--- src/rtl/dispatcher_iwrr.sv ---
// dispatcher_iwrr: one source stream dispatched to P_CONSUMER_NUM consumers in
// interleaved weighted round-robin order, through a single output buffer.
//
// Ports:
//   clk, rst_n   - clock, asynchronous active-low reset
//   src_valid_i  - source item valid
//   src_data_i   - source payload
//   src_ready_o  - source item accepted when src_valid_i & src_ready_o
//   cons_en_i    - per-consumer enable mask; disabled consumers are skipped
//   dst_valid_o  - one-hot (or zero) valid toward the consumers
//   dst_data_o   - buffered payload, broadcast to all consumers
//   dst_ready_i  - per-consumer ready
module dispatcher_iwrr #(
  parameter int unsigned                    P_CONSUMER_NUM    = 3,
  parameter logic [0:P_CONSUMER_NUM*32-1]   P_CONSUMER_WEIGHT = {32'd5, 32'd3, 32'd2},
  parameter int unsigned                    P_DATA_W          = 32
) (
  input  logic                      clk,
  input  logic                      rst_n,
  input  logic                      src_valid_i,
  input  logic [P_DATA_W-1:0]       src_data_i,
  output logic                      src_ready_o,
  input  logic [P_CONSUMER_NUM-1:0] cons_en_i,
  output logic [P_CONSUMER_NUM-1:0] dst_valid_o,
  output logic [P_DATA_W-1:0]       dst_data_o,
  input  logic [P_CONSUMER_NUM-1:0] dst_ready_i
);

  localparam int unsigned W0 = P_CONSUMER_WEIGHT[0:31];
  localparam int unsigned RW = (W0 > 1) ? $clog2(W0) : 1;
  localparam int unsigned PW = (P_CONSUMER_NUM > 1) ? $clog2(P_CONSUMER_NUM) : 1;

  function automatic int unsigned weight(input int unsigned idx);
    return P_CONSUMER_WEIGHT[idx*32 +: 32];
  endfunction

  logic [RW-1:0]             round_q;
  logic [PW-1:0]             ptr_q;
  logic [P_CONSUMER_NUM-1:0] tgt_q;   // one-hot target; zero means buffer empty
  logic [P_DATA_W-1:0]       data_q;

  logic                      hit_a, hit_b, hit_c;
  logic [PW-1:0]             idx_a, idx_b, idx_c;
  logic                      last_round;
  logic [RW-1:0]             sel_round;
  logic [PW-1:0]             sel_idx;
  logic [P_CONSUMER_NUM-1:0] sel_onehot;
  logic                      drain;
  logic                      accept;

  // Lowest eligible index in three candidate places: current round above the
  // pointer, the next round, and round 0. Descending scan leaves the lowest hit.
  always_comb begin
    hit_a = 1'b0;
    hit_b = 1'b0;
    hit_c = 1'b0;
    idx_a = '0;
    idx_b = '0;
    idx_c = '0;
    for (int i = int'(P_CONSUMER_NUM) - 1; i >= 0; i--) begin
      if (cons_en_i[i] && weight(i) > 32'(round_q) && i > int'(ptr_q)) begin
        hit_a = 1'b1;
        idx_a = PW'(i);
      end
      if (cons_en_i[i] && weight(i) > 32'(round_q) + 32'd1) begin
        hit_b = 1'b1;
        idx_b = PW'(i);
      end
      if (cons_en_i[i]) begin
        hit_c = 1'b1;
        idx_c = PW'(i);
      end
    end
  end

  always_comb begin
    last_round = (32'(round_q) == W0 - 1);
    if (hit_a) begin
      sel_round = round_q;
      sel_idx   = idx_a;
    end else if (!last_round && hit_b) begin
      sel_round = round_q + RW'(1);
      sel_idx   = idx_b;
    end else begin
      sel_round = '0;
      sel_idx   = idx_c;
    end
    for (int i = 0; i < int'(P_CONSUMER_NUM); i++) begin
      sel_onehot[i] = (PW'(i) == sel_idx);
    end
  end

  assign drain       = |(tgt_q & dst_ready_i);
  // Gated by rst_n so the source sees no ready while reset is held.
  assign src_ready_o = rst_n & (|cons_en_i) & (~(|tgt_q) | drain);
  assign accept      = src_valid_i & src_ready_o & hit_c;

  always_ff @(posedge clk or negedge rst_n) begin
    if (!rst_n) begin
      round_q <= RW'(W0 - 1);
      ptr_q   <= PW'(P_CONSUMER_NUM - 1);
      tgt_q   <= '0;
      data_q  <= '0;
    end else if (accept) begin
      round_q <= sel_round;
      ptr_q   <= sel_idx;
      tgt_q   <= sel_onehot;
      data_q  <= src_data_i;
    end else if (drain) begin
      tgt_q   <= '0;
    end
  end

  assign dst_valid_o = tgt_q;
  assign dst_data_o  = data_q;

endmodule

--- config.mk ---
export PLATFORM = ihp-sg13g2
export DESIGN_NAME = dispatcher_iwrr
export DESIGN_NICKNAME = d
export VERILOG_FILES = /design/src/rtl/dispatcher_iwrr.sv
export SDC_FILE = /design/constraint.sdc
export NUM_CORES = 1
export LEC_CHECK = 0
export BUFFER_PORTS_ARGS = -buffer_cell sg13g2_buf_2
export CAP_MARGIN = 5
export CORE_MARGIN = 24
export CORE_UTILIZATION = 40
export DETAILED_ROUTE_END_ITERATION = 10
export GPL_TIMING_DRIVEN = 1
export PLACE_DENSITY = 0.66
export SYNTH_ARGS = -nofsm -noshare
export SYNTH_HDL_FRONTEND = slang
export SYNTH_SLANG_ARGS = --single-unit
--- constraint.sdc ---
create_clock -name clk -period 2.75 [get_ports clk]
set_input_delay 0.825 -clock clk [delete_from_list [all_inputs] [get_ports clk]]
set_output_delay 0.825 -clock clk [all_outputs]
set_load 0.01 [all_outputs]
== Word level (Yosys, flattened, before mapping) ==
Index checks and enable logic that the tools add are counted.
Widths: inputs -> output; s select.
Word-level totals
  input bits: 41
  RAM bits: 0
  memories kept: 0
  output and inout bits: 36
  bits in read-only memories: 0
  bits in latches: 0
  flip-flop bits (word level): 40
Cells by class
  $add $sub $neg: 2
  reductions and logical operators: 15
  divide/modulo/power cells: 0
  bitwise logic cells: 8
  shifts and indexed selects: 0
  mux-type cells: 21
  eq/ne operators: 3
  multipliers: 0
  magnitude comparators: 7
Operators by type and width (count)
  $gt 2x32->1 const A: 2
  $mux 2: 10
  $mux 3: 3
  $reduce_or 3->1: 3
  $logic_and 1x1->1: 8
  $mux 1: 8
  $gt 2x3->1 const A: 2
  $add 3x1->4 const B: 1
  $and 1x1->1: 4
  $gt 3x4->1 const A: 1
  $add 3x1->3 const B: 1
  $and 3x3->3: 1
  $eq 3x3->1 const B: 1
  $eq 1x2->1 const A: 1
  $eq 2x2->1 const A: 1
  $gt 1x2->1 const A: 1
  $gt 2x2->1 const A: 1
  $logic_not 2->1: 1
  $not 1->1: 2
  $reduce_and 2->1: 1
  $reduce_bool 2->1: 1
  $logic_not 1->1: 1
  $or 1x1->1: 1

== Depth between registers and ports, before layout ==
Gate-level depths: netlist of run 1.
  word-level depth: 11
  depth in mapped cells: 7
  gate-level depth less buffers: 5

== Worst setup path before layout of run 1 ==
No wires, ideal clock.
  path type: input-to-output
  start: in dst_ready_i[1]
  end: out src_ready_o
  arrival: 1185 ps
  slack: 740 ps
  cell stages on the path: 3
  path through: a22oi_1 -> nand3_1 -> and3_1
On the way
  cells in the longest elaborated chain, start to end: 4
Ends and longest elaborated chain
  from (decl): RTL line 26  | input logic [P_CONSUMER_NUM-1:0] dst_ready_i
  $and 3x3->3: RTL line 93  | assign drain = |(tgt_q & dst_ready_i);
  $reduce_or 3->1: RTL line 93
  $or 1x1->1: RTL line 95  | assign src_ready_o = rst_n & (|cons_en_i) & (~(|tgt_q) | drain);
  $and 1x1->1: RTL line 95
  to (decl): RTL line 22  | output logic src_ready_o,
Every way passes these cells.

== Worst setup path in the final report of run 1 ==
Same ends and word-level chain as after synthesis.

==> metrics.csv, run 1 <==
stage,metric,value,unit
finish,final_cell_count_no_fill,212,
pwr,cellLeakagePower,234,nW
route,initialDrtViolationCount,54,
synth,ys_ff_latch,40,
synth,seq_area_frac_synth,0.647,
clock_tree,cts_tree,built,
route,wl_per_cell,30.7,um
worst_setup_path,end_kind,output pin,
floorplan,n_tap_cell,0,
sta,timing.final.crit_share,0.804,
sta,tightest_slew,0.324,ns
clock_tree,cts_num_sinks,40,
flow_run,maxCapViolCount,0,
placement,place_inst,203,
finish,multi_input_area,992,um2
placement,post-place-ws,0.549,ns
worst_setup_path,critPathLaunchType,input pin,
clock_tree,cts_hold_buf,0,
grt,grt_use_total,0.0488,
clock_tree,clockBufferDepth,2,
finish,final_cell_area,3870,um2
floorplan,die_height,135,um
status,status,finished clean,
finish,seq_area,1960,um2
synth,syn_nets,160,
sta,max_freq,452,MHz
clock_tree,cts_setup_buffers,0,
sta,drv_fanout,0,
synth,yosysUniqueCellTypes,19,
finish,mostFrequentLayoutCells,"76 x buf_2, 40 x dfrbpq_1, 35 x mux2_1, 12 x buf_1, 9 x buf_4",
synth,ys_top_cells_by_area,"dfrbpq_1 65%, mux2_1 21%, nand2_1 1.7%",
finish,finish.utilization,0.536,
worst_setup_path,critPathArrivalTime,1.39,ns
worst_setup_path,crit_required,1.93,ns
finish,area_growth,27.8,%
clock_tree,numCtsBuffers,9,
floorplan,design.die.area,18200,um2
floorplan,start_util,0.419,
placement,port_buffers,76,
route,drc_errors,0,
clock_tree,htreeDepth,3,
synth,syn_inst,119,
route,viasPerCell,5.67,
clock_tree,insertion_delay,0.22,ns
finish,final_nets,255,
synth,synth_warnings,1,
clock_tree,cts-resized-gates,0,
sta,hold_viol_final,0,
grt,grt_pass1_wl,9340,um
finish,final_common_cell,buf_2,
finish,drive_gt1_frac,0.401,
sta,relSlewSlack,0.871,
sta,skew,0.00322,ns
sta,tns,0,ns
grt,grt_overflow,0,
placement,dpl_cell_area,3740,um2
grt,grt_pass1_vias,1325,
synth,avgSynthCellArea,25.4,um2
clock_tree,path_clk_slew,0.04,ns
floorplan,ios,77,
synth,yosysTopAreaCellShare,0.647,
route,drt-total-wl,6500,um
worst_setup_path,cp_max_fo,4,
sta,fin_ws,0.538,ns
floorplan,die_w,135,um
min_path,holdCritPathClass,reg2reg,
placement,gp_congestion,0.513,
route,first_pass_iters,3,
pwr,power_density,546,nW/um2
route,via_count,1203,
synth,yosysTopAreaCell,dfrbpq_1,
grt,grt_max_degree,9,
finish,diodes,0,
sta,rsz0062_at_grt,false,
floorplan,core_area,7220,um2
floorplan,placementRows,22,
pwr,peakVddDrop,3.96,mV
sta,final-setup-viol-count,0,
placement,dp_hpwl,5520,um
grt,antenna_found_initial,0,
sta,slew_violations,0,
finish,fill_cells,407,
sta,min_period,2.21,ns
worst_setup_path,crit_type,in2out,
route,antenna_left,0,
synth,synth.cell_area,3030,um2
clock_tree,cts_root_buf,buf_4,
## power breakdown
group / switching [mW] / total (mW) / internal, mW
Combinational: 0.255 / 0.597 / 0.342
Clock: 0.119 / 0.239 / 0.120
Sequential: 0.105 / 1.28 / 1.17
## flip-flops by register name, indices dropped and copies added (netlist names)
name / cells
ptr_q: 2
dst_data_o: 32
round_q: 3
dst_valid_o: 3
## per-layer routing
metal	global-route usage	vias up	routed length, um
Metal1	-	642	-
Metal4	0	0	28
Metal5	0	-	0
Metal3	0.0684	7	2480
Metal2	0.135	554	3990
## kinds of logic after synthesis
logic type / share of synthesized area
AOI/OAI and AO/OA: 0.0228
DFF: 0.647
and+or+nand+nor: 0.0953
muxes: 0.210
buffers and inverters: 0.0252
## Yosys cell counts
library cell,n
nor2_1,4
nand2b_1,3
or3_1,2
dfrbpq_1,40
buf_8,2
nand4_1,3
or2_1,1
nand2_1,7
nand3b_1,2
o21ai_1,5
nor2b_1,2
and3_1,2
nand3_1,4
inv_1,2
a22oi_1,1
buf_2,2
nor3_1,1
mux2_1,35
a21o_1,1
## metrics by stage
step	hold slack [ns]	total power, mW
2_1_floorplan	0.266	1.60
3_3_place_gp	0.286	1.88
3_5_place_dp	0.283	1.90
4_1_cts	0.300	2.14
5_1_grt	0.329	2.23
6_report	0.299	2.11
## area by class of cell
| cell class | instances | area share |
|---|---|---|
| clock buffers | 9 | 0.0338 |
| inverters | 2 | 0.00281 |
| multi-input cells | 73 | 0.256 |
| flip-flops and latches | 40 | 0.506 |
| repair buffers | 88 | 0.201 |
## critical path, cell delays in order
cell,delay [ns]
buf_2,0.06
a22oi_1,0.15
nand3_1,0.16
and3_1,0.12
buf_2,0.08
## final timing paths
kind                                         endpoint  slack [ns]                        from  depth (start not counted)
min                              ptr_q[0]$_DFFE_PN0P_        0.30        ptr_q[0]$_DFFE_PN0P_                          2
min in group asynchronous  dst_data_o[18]$_DFFE_PN0P_        0.84                       rst_n                          1
min reg2reg                      ptr_q[0]$_DFFE_PN0P_        0.30        ptr_q[0]$_DFFE_PN0P_                          2
max reg2reg                 dst_data_o[6]$_DFFE_PN0P_        1.26  dst_valid_o[1]$_DFFE_PN0P_                          6
max in group asynchronous   dst_data_o[4]$_DFFE_PN0P_        1.22                       rst_n                          4
max                                       src_ready_o        0.54              dst_ready_i[1]                          5
No activity file was read; power rests on OpenSTA's default activity.
==> run 2, diff against run 1 <==
--- a/config.mk
+++ b/config.mk
@@ -5,6 +5,7 @@
 export SDC_FILE = /design/constraint.sdc
 export NUM_CORES = 1
 export LEC_CHECK = 0
+export ABC_AREA = 1
 export BUFFER_PORTS_ARGS = -buffer_cell sg13g2_buf_2
 export CAP_MARGIN = 5
 export CORE_MARGIN = 24
==> constraint.sdc (replaced) <==
create_clock -name clk -period 2.02 [get_ports clk]
set_input_delay 0.606 -clock clk [delete_from_list [all_inputs] [get_ports clk]]
set_output_delay 0.606 -clock clk [all_outputs]
set_load 0.01 [all_outputs]
==> run 2 against run 1 <==
  * Cell area increased by 9.0%
  * Die area increased by 9.4%
  * Worst hold slack got worse by 0.0091 ns
  * Combinational power increased by 34%
  * Global-route usage about the same
  * Clock power increased by 36%
  * First-iteration DRC count increased by 57%
  * Critical path depth increased by 1
  * Critical path type unchanged
  * Highest routed layer unchanged
==> metrics.csv, run 2 <==
stage,metric,value,unit
grt,grt_use_total,0.0491,
clock_tree,numCtsBuffers,9,
grt,grt_pass1_wl,10300,um
finish,final_cell_count_no_fill,313,
flow_run,maxCapViolCount,0,
synth,post-synth-top-count-cell,nand2_1,
worst_setup_path,cp_num_buf_inv,3,
placement,dp_hpwl,5740,um
clock_tree,htreeDepth,3,
worst_setup_path,crit_type,in2out,
finish,final_nets,356,
synth,yosysTopAreaCell,dfrbpq_1,
pwr,power_density,670,nW/um2
worst_setup_path,cp_top_family,buffers and inverters,
clock_tree,cts_num_sinks,40,
worst_setup_path,reg2reg_setup_slack,0.83,ns
clock_tree,cts_tree,built,
placement,place_inst,304,
worst_setup_path,crit_path_top_delay_cell,nor2_1,
clock_tree,cts-resized-gates,0,
sta,skew,0.00286,ns
clock_tree,insertion_delay,0.22,ns
worst_setup_path,reg2reg_to,dst_data_o[6]$_DFFE_PN0P_,
worst_setup_path,crit_required,1.41,ns
worst_setup_path,critical_path.max_stage_delay,0.12,ns
synth,seq_area_frac_synth,0.564,
pwr,pwr-share-seq,0.601,
route,first_pass_iters,4,
status,status,finished clean,
synth,yosysUniqueCellTypes,17,
pwr,cellLeakagePower,283,nW
route,wl_metal3,3280,um
floorplan,start_util,0.412,
pwr,switching_share,0.260,
worst_setup_path,reg2regPathDepth,9,
synth,synth_flop_cell,dfrbpq_1,
sta,timing.final.crit_share,0.837,
floorplan,core_area,8450,um2
pwr,peakVddDrop,9.37,mV
worst_setup_path,end_kind,output pin,
synth,ys_top_cells_by_area,"dfrbpq_1 56%, nand2_1 10%, o21ai_1 9.7%",
grt,antenna_found_initial,0,
worst_setup_path,cp_max_fo,3,
min_path,holdPathStages,2,
finish,diodes,0,
pwr,power_frac_comb,0.284,
synth,synth.top_cells.by_count,"50 x nand2_1, 46 x inv_1, 40 x dfrbpq_1",
sta,tightest_slew,0.222,ns
grt,grt_overflow,0,
floorplan,die_height,141,um
sta,tns,0,ns
placement,gp_congestion,0.532,
sta,final-setup-viol-count,0,
pwr,clkPwrFrac,0.115,
route,drt-total-wl,6960,um
min_path,holdCritPathClass,reg2reg,
synth,ys_ff_latch,40,
sta,rsz0062_at_grt,false,
sta,drv_fanout,0,
grt,grt_pass1_vias,1645,
sta,min_period,1.69,ns
worst_setup_path,regToRegStartpoint,dst_valid_o[0]$_DFFE_PN0P_,
worst_setup_path,critPathLaunchType,input pin,
floorplan,n_tap_cell,0,
clock_tree,path_clk_slew,0.04,ns
route,via_count,1551,
route,antenna_left,0,
synth,synth.cell_area,3480,um2
min_path,whs_endpoint,dst_data_o[28]$_DFFE_PN0P_,
route,metal2_length,3680,um
route,initialDrtViolationCount,85,
route,wl_metal4,10,um
route,wl_per_cell,22.2,um
finish,multi_input_area,1060,um2
synth,syn_inst,218,
route,viasPerCell,4.96,
worst_setup_path,critPathArrivalTime,1.08,ns
finish,seq_area,1960,um2
placement,port_buffers,76,
finish,area_growth,21.3,%
sta,hold_viol_final,0,
synth,syn_nets,259,
finish,final_cell_area,4220,um2
synth,yosysTopAreaCellShare,0.564,
grt,grt_max_degree,9,
min_path,holdCritStartpoint,dst_data_o[28]$_DFFE_PN0P_,
clock_tree,cts_setup_buffers,0,
finish,fill_cells,524,
floorplan,placementRows,24,
clock_tree,clockBufferDepth,2,
finish,drive_gt1_frac,0.313,
finish,mostFrequentLayoutCells,"76 x buf_2, 50 x nand2_1, 46 x inv_1, 40 x dfrbpq_1, 37 x o21ai_1",
synth,synth_warnings,1,
placement,dpl_cell_area,4090,um2
pwr,p_int,2.09,mW
clock_tree,cts_hold_buf,0,
finish,final_common_cell,buf_2,
sta,hold-worst-slack,0.290,ns
floorplan,design.die.area,19900,um2
floorplan,die_w,141,um
route,drc_errors,0,
synth,avgSynthCellArea,15.9,um2
sta,max_freq,592,MHz
clock_tree,cts_root_buf,buf_4,
sta,relSlewSlack,0.911,
worst_setup_path,crit_path_cell_trace,"buf_2, nor2_1, a21oi_2, inv_1, nor2_1, buf_2",
sta,slew_violations,0,
finish,largest_register_ffs,32,
pwr,power.switching,0.734,mW
floorplan,ios,77,
==> run 2: through the flow <==
step | setup WS [ns] | total power [mW] | utilization
after global placement | 0.343 | 2.51 | 0.484
after detailed placement | 0.328 | 2.53 | 0.484
after CTS | 0.327 | 2.86 | 0.499
after global routing | 0.272 | 3.01 | 0.499
final | 0.330 | 2.82 | 0.499
after floorplan | 0.510 | 2.20 | -
==> run 2: power groups by stage <==
stage                     combinational (mW)  clock, mW  sequential (mW)
after floorplan                        0.441          0             1.76
after global placement                 0.803          0             1.71
after detailed placement               0.820          0             1.71
after CTS                              0.823      0.337             1.70
after global routing                   0.913      0.369             1.73
final                                  0.802      0.325             1.70
==> run 2: cell type report <==
type	count	share of cell area
repair buffers	94	0.194
multi-input cells	124	0.250
flip-flops and latches	40	0.465
inverters	46	0.0594
clock buffers	9	0.0310
==> run 2: cell families after synthesis <==
family	after synthesis	share of synthesized area
buffers and inverters	54	0.133
DFF	40	0.564
and+or+nand+nor	85	0.200
AOI/OAI and AO/OA	39	0.103
==> run 2: worst max-delay path by stage <==
stage,slack (ns),end,from,cells past startpoint
floorplan,0.51,src_ready_o,cons_en_i[1],4
global placement,0.34,src_ready_o,cons_en_i[1],6
detailed placement,0.33,src_ready_o,cons_en_i[1],6
CTS,0.33,src_ready_o,cons_en_i[1],6
global route,0.27,src_ready_o,cons_en_i[1],6
finish,0.33,src_ready_o,cons_en_i[1],6
==> run 2: worst min-delay path, stage by stage (launching register included) <==
cell	delay (ns)
dfrbpq_1	0.18
nand2_1	0.04
o21ai_1	0.04
==> run 2: metal layers <==
metal,GRT usage,share of wire
Metal2,0.118,0.53
Metal3,0.0827,0.47
Metal4,0,0.0014
Metal5,0,0
==> run 3, diff against run 2 <==
--- a/config.mk
+++ b/config.mk
@@ -5,7 +5,7 @@
 export SDC_FILE = /design/constraint.sdc
 export NUM_CORES = 1
 export LEC_CHECK = 0
-export ABC_AREA = 1
+export ABC_AREA = 0
 export BUFFER_PORTS_ARGS = -buffer_cell sg13g2_buf_2
 export CAP_MARGIN = 5
 export CORE_MARGIN = 24
==> constraint.sdc (replaced) <==
create_clock -name clk -period 1.6 [get_ports clk]
set_input_delay 0.48 -clock clk [delete_from_list [all_inputs] [get_ports clk]]
set_output_delay 0.48 -clock clk [all_outputs]
set_load 0.01 [all_outputs]
==> run 3 against run 2 <==
  * Critical path depth is 1 lower
  * Clock skew grew 0.0018 ns
  * Worst hold slack improved by 0.022 ns
  * Sequential power increased by 29%
  * Utilization rose by 4.7 points
  * Critical path type unchanged
  * Final cell count down 31%
  * Largest power group unchanged
  * Die area decreased by 8.6%
  * Worst setup slack worse by 0.18 ns
==> metrics.csv, run 3 (synthesis gave the netlist of run 1 again) <==
stage,metric,value,unit
placement,port_buffers,76,
clock_tree,htreeDepth,3,
worst_setup_path,cp_num_buf_inv,2,
clock_tree,cts-resized-gates,0,
sta,hold_viol_final,0,
floorplan,die_w,135,um
sta,timing.final.crit_share,0.908,
flow_run,maxCapViolCount,0,
sta,hold-worst-slack,0.312,ns
finish,area_growth,30.3,%
floorplan,n_tap_cell,0,
sta,tightest_slew,0.324,ns
route,drc_errors,0,
sta,min_period,1.45,ns
finish,diodes,0,
placement,dpl_cell_area,3810,um2
worst_setup_path,cp_max_fo,2,
status,status,finished clean,
finish,fill_cells,396,
clock_tree,cts_setup_buffers,0,
route,antenna_left,0,
finish,final_common_cell,buf_2,
finish,largest_register_ffs,32,
route,via_count,1188,
worst_setup_path,critical_path.max_stage_delay,0.13,ns
finish,drive_gt1_frac,0.419,
clock_tree,path_clk_slew,0.04,ns
clock_tree,numCtsBuffers,9,
placement,gp_congestion,0.513,
worst_setup_path,cp_top_family,simple AND/OR/NAND/NOR gates,
pwr,peakVddDrop,4.48,mV
clock_tree,clockBufferDepth,2,
placement,post-place-ws,0.0461,ns
sta,skew,0.00462,ns
worst_setup_path,crit_type,in2out,
clock_tree,cts_tree,built,
grt,grt_use_total,0.0499,
worst_setup_path,critPathArrivalTime,0.97,ns
worst_setup_path,crit_required,1.12,ns
sta,rsz0062_at_grt,false,
pwr,p_total,3.67,mW
route,initialDrtViolationCount,25,
floorplan,ios,77,
pwr,power_density,931,nW/um2
sta,fin_ws,0.146,ns
worst_setup_path,critPathLaunchType,input pin,
placement,place_inst,206,
worst_setup_path,timing.critical_path.mode_cell,buf_2,
sta,drv_fanout,0,
worst_setup_path,crit_path_top_delay_cell,nand3_1,
floorplan,core_area,7220,um2
route,first_pass_iters,4,
route,viasPerCell,5.53,
route,wl_per_cell,30.5,um
finish,final_cell_count_no_fill,215,
finish,mostFrequentLayoutCells,"78 x buf_2, 40 x dfrbpq_1, 35 x mux2_1, 10 x buf_1, 9 x buf_4",
sta,tns,0,ns
clock_tree,insertion_delay,0.22,ns
pwr,cellLeakagePower,232,nW
floorplan,start_util,0.419,
grt,grt_pass1_vias,1318,
sta,max_freq,688,MHz
clock_tree,cts_root_buf,buf_4,
route,drt-total-wl,6550,um
grt,grt_overflow,0,
clock_tree,cts_hold_buf,0,
clock_tree,cts_num_sinks,40,
sta,slew_violations,0,
finish,final_cell_area,3940,um2
sta,relSlewSlack,0.871,
sta,final-setup-viol-count,0,
min_path,holdCritPathClass,reg2reg,
worst_setup_path,crit_path_cell_trace,"buf_2, a22oi_1, nand3_1, and3_1, buf_2",
floorplan,die_height,135,um
worst_setup_path,end_kind,output pin,
finish,final_nets,258,
floorplan,placementRows,22,
grt,grt_pass1_wl,9560,um
floorplan,design.die.area,18200,um2
placement,dp_hpwl,5560,um
grt,antenna_found_initial,0,
grt,grt_max_degree,9,
finish,finish.utilization,0.546,
## run 3: changes by cell type in the layout (fill, tap and decap cells not counted), sizes merged, moves of 2 or more
cell	before	now
nand2	57	7
nand2b	1	3
nor2	10	4
buf	103	100
and3	0	2
or3	0	2
nand3	12	4
a21oi	2	0
mux2	0	35
nand3b	0	2
inv	46	2
nand4	0	3
o21ai	37	5
## run 3: worst paths after layout
kind / from / end / slack, ns / cells past startpoint
max reg2reg: dst_valid_o[1]$_DFFE_PN0P_ / dst_data_o[21]$_DFFE_PN0P_ / 0.31 / 5
min in group asynchronous: rst_n / dst_data_o[27]$_DFFE_PN0P_ / 0.47 / 1
min: ptr_q[0]$_DFFE_PN0P_ / ptr_q[0]$_DFFE_PN0P_ / 0.31 / 2
min reg2reg: ptr_q[0]$_DFFE_PN0P_ / ptr_q[0]$_DFFE_PN0P_ / 0.31 / 2
max in group asynchronous: rst_n / round_q[2]$_DFFE_PN1P_ / 0.48 / 4
max: dst_ready_i[1] / src_ready_o / 0.15 / 5
## run 3: power breakdown
group / internal (mW) / switching, mW
logic: 0.622 / 0.441
registers: 2.02 / 0.186
clock network: 0.206 / 0.203
## run 3: worst reg2reg max path: stages, from the launching register on
cell and delay [ns]:
dfrbpq_1 0.21, or3_1 0.16, nand3_1 0.06, nand4_1 0.31
buf_1 0.26, mux2_1 0.18
## run 3: area by class of cell
| cell class | instances | area (um2) | share of cell area |
|---|---|---|---|
| multi-input cells | 73 | 992 | 0.252 |
| repair buffers | 91 | 851 | 0.216 |
| inverters | 2 | 10.9 | 0.00276 |
| clock buffers | 9 | 131 | 0.0331 |
| flip-flops and latches | 40 | 1960 | 0.497 |
## run 3: metal layers
metal / wire, um / vias to the layer above / track usage
Metal1: - / 644 / -
Metal4: 11 / 0 / 0
Metal5: 0 / - / 0
Metal2: 3970 / 540 / 0.136
Metal3: 2570 / 4 / 0.0715
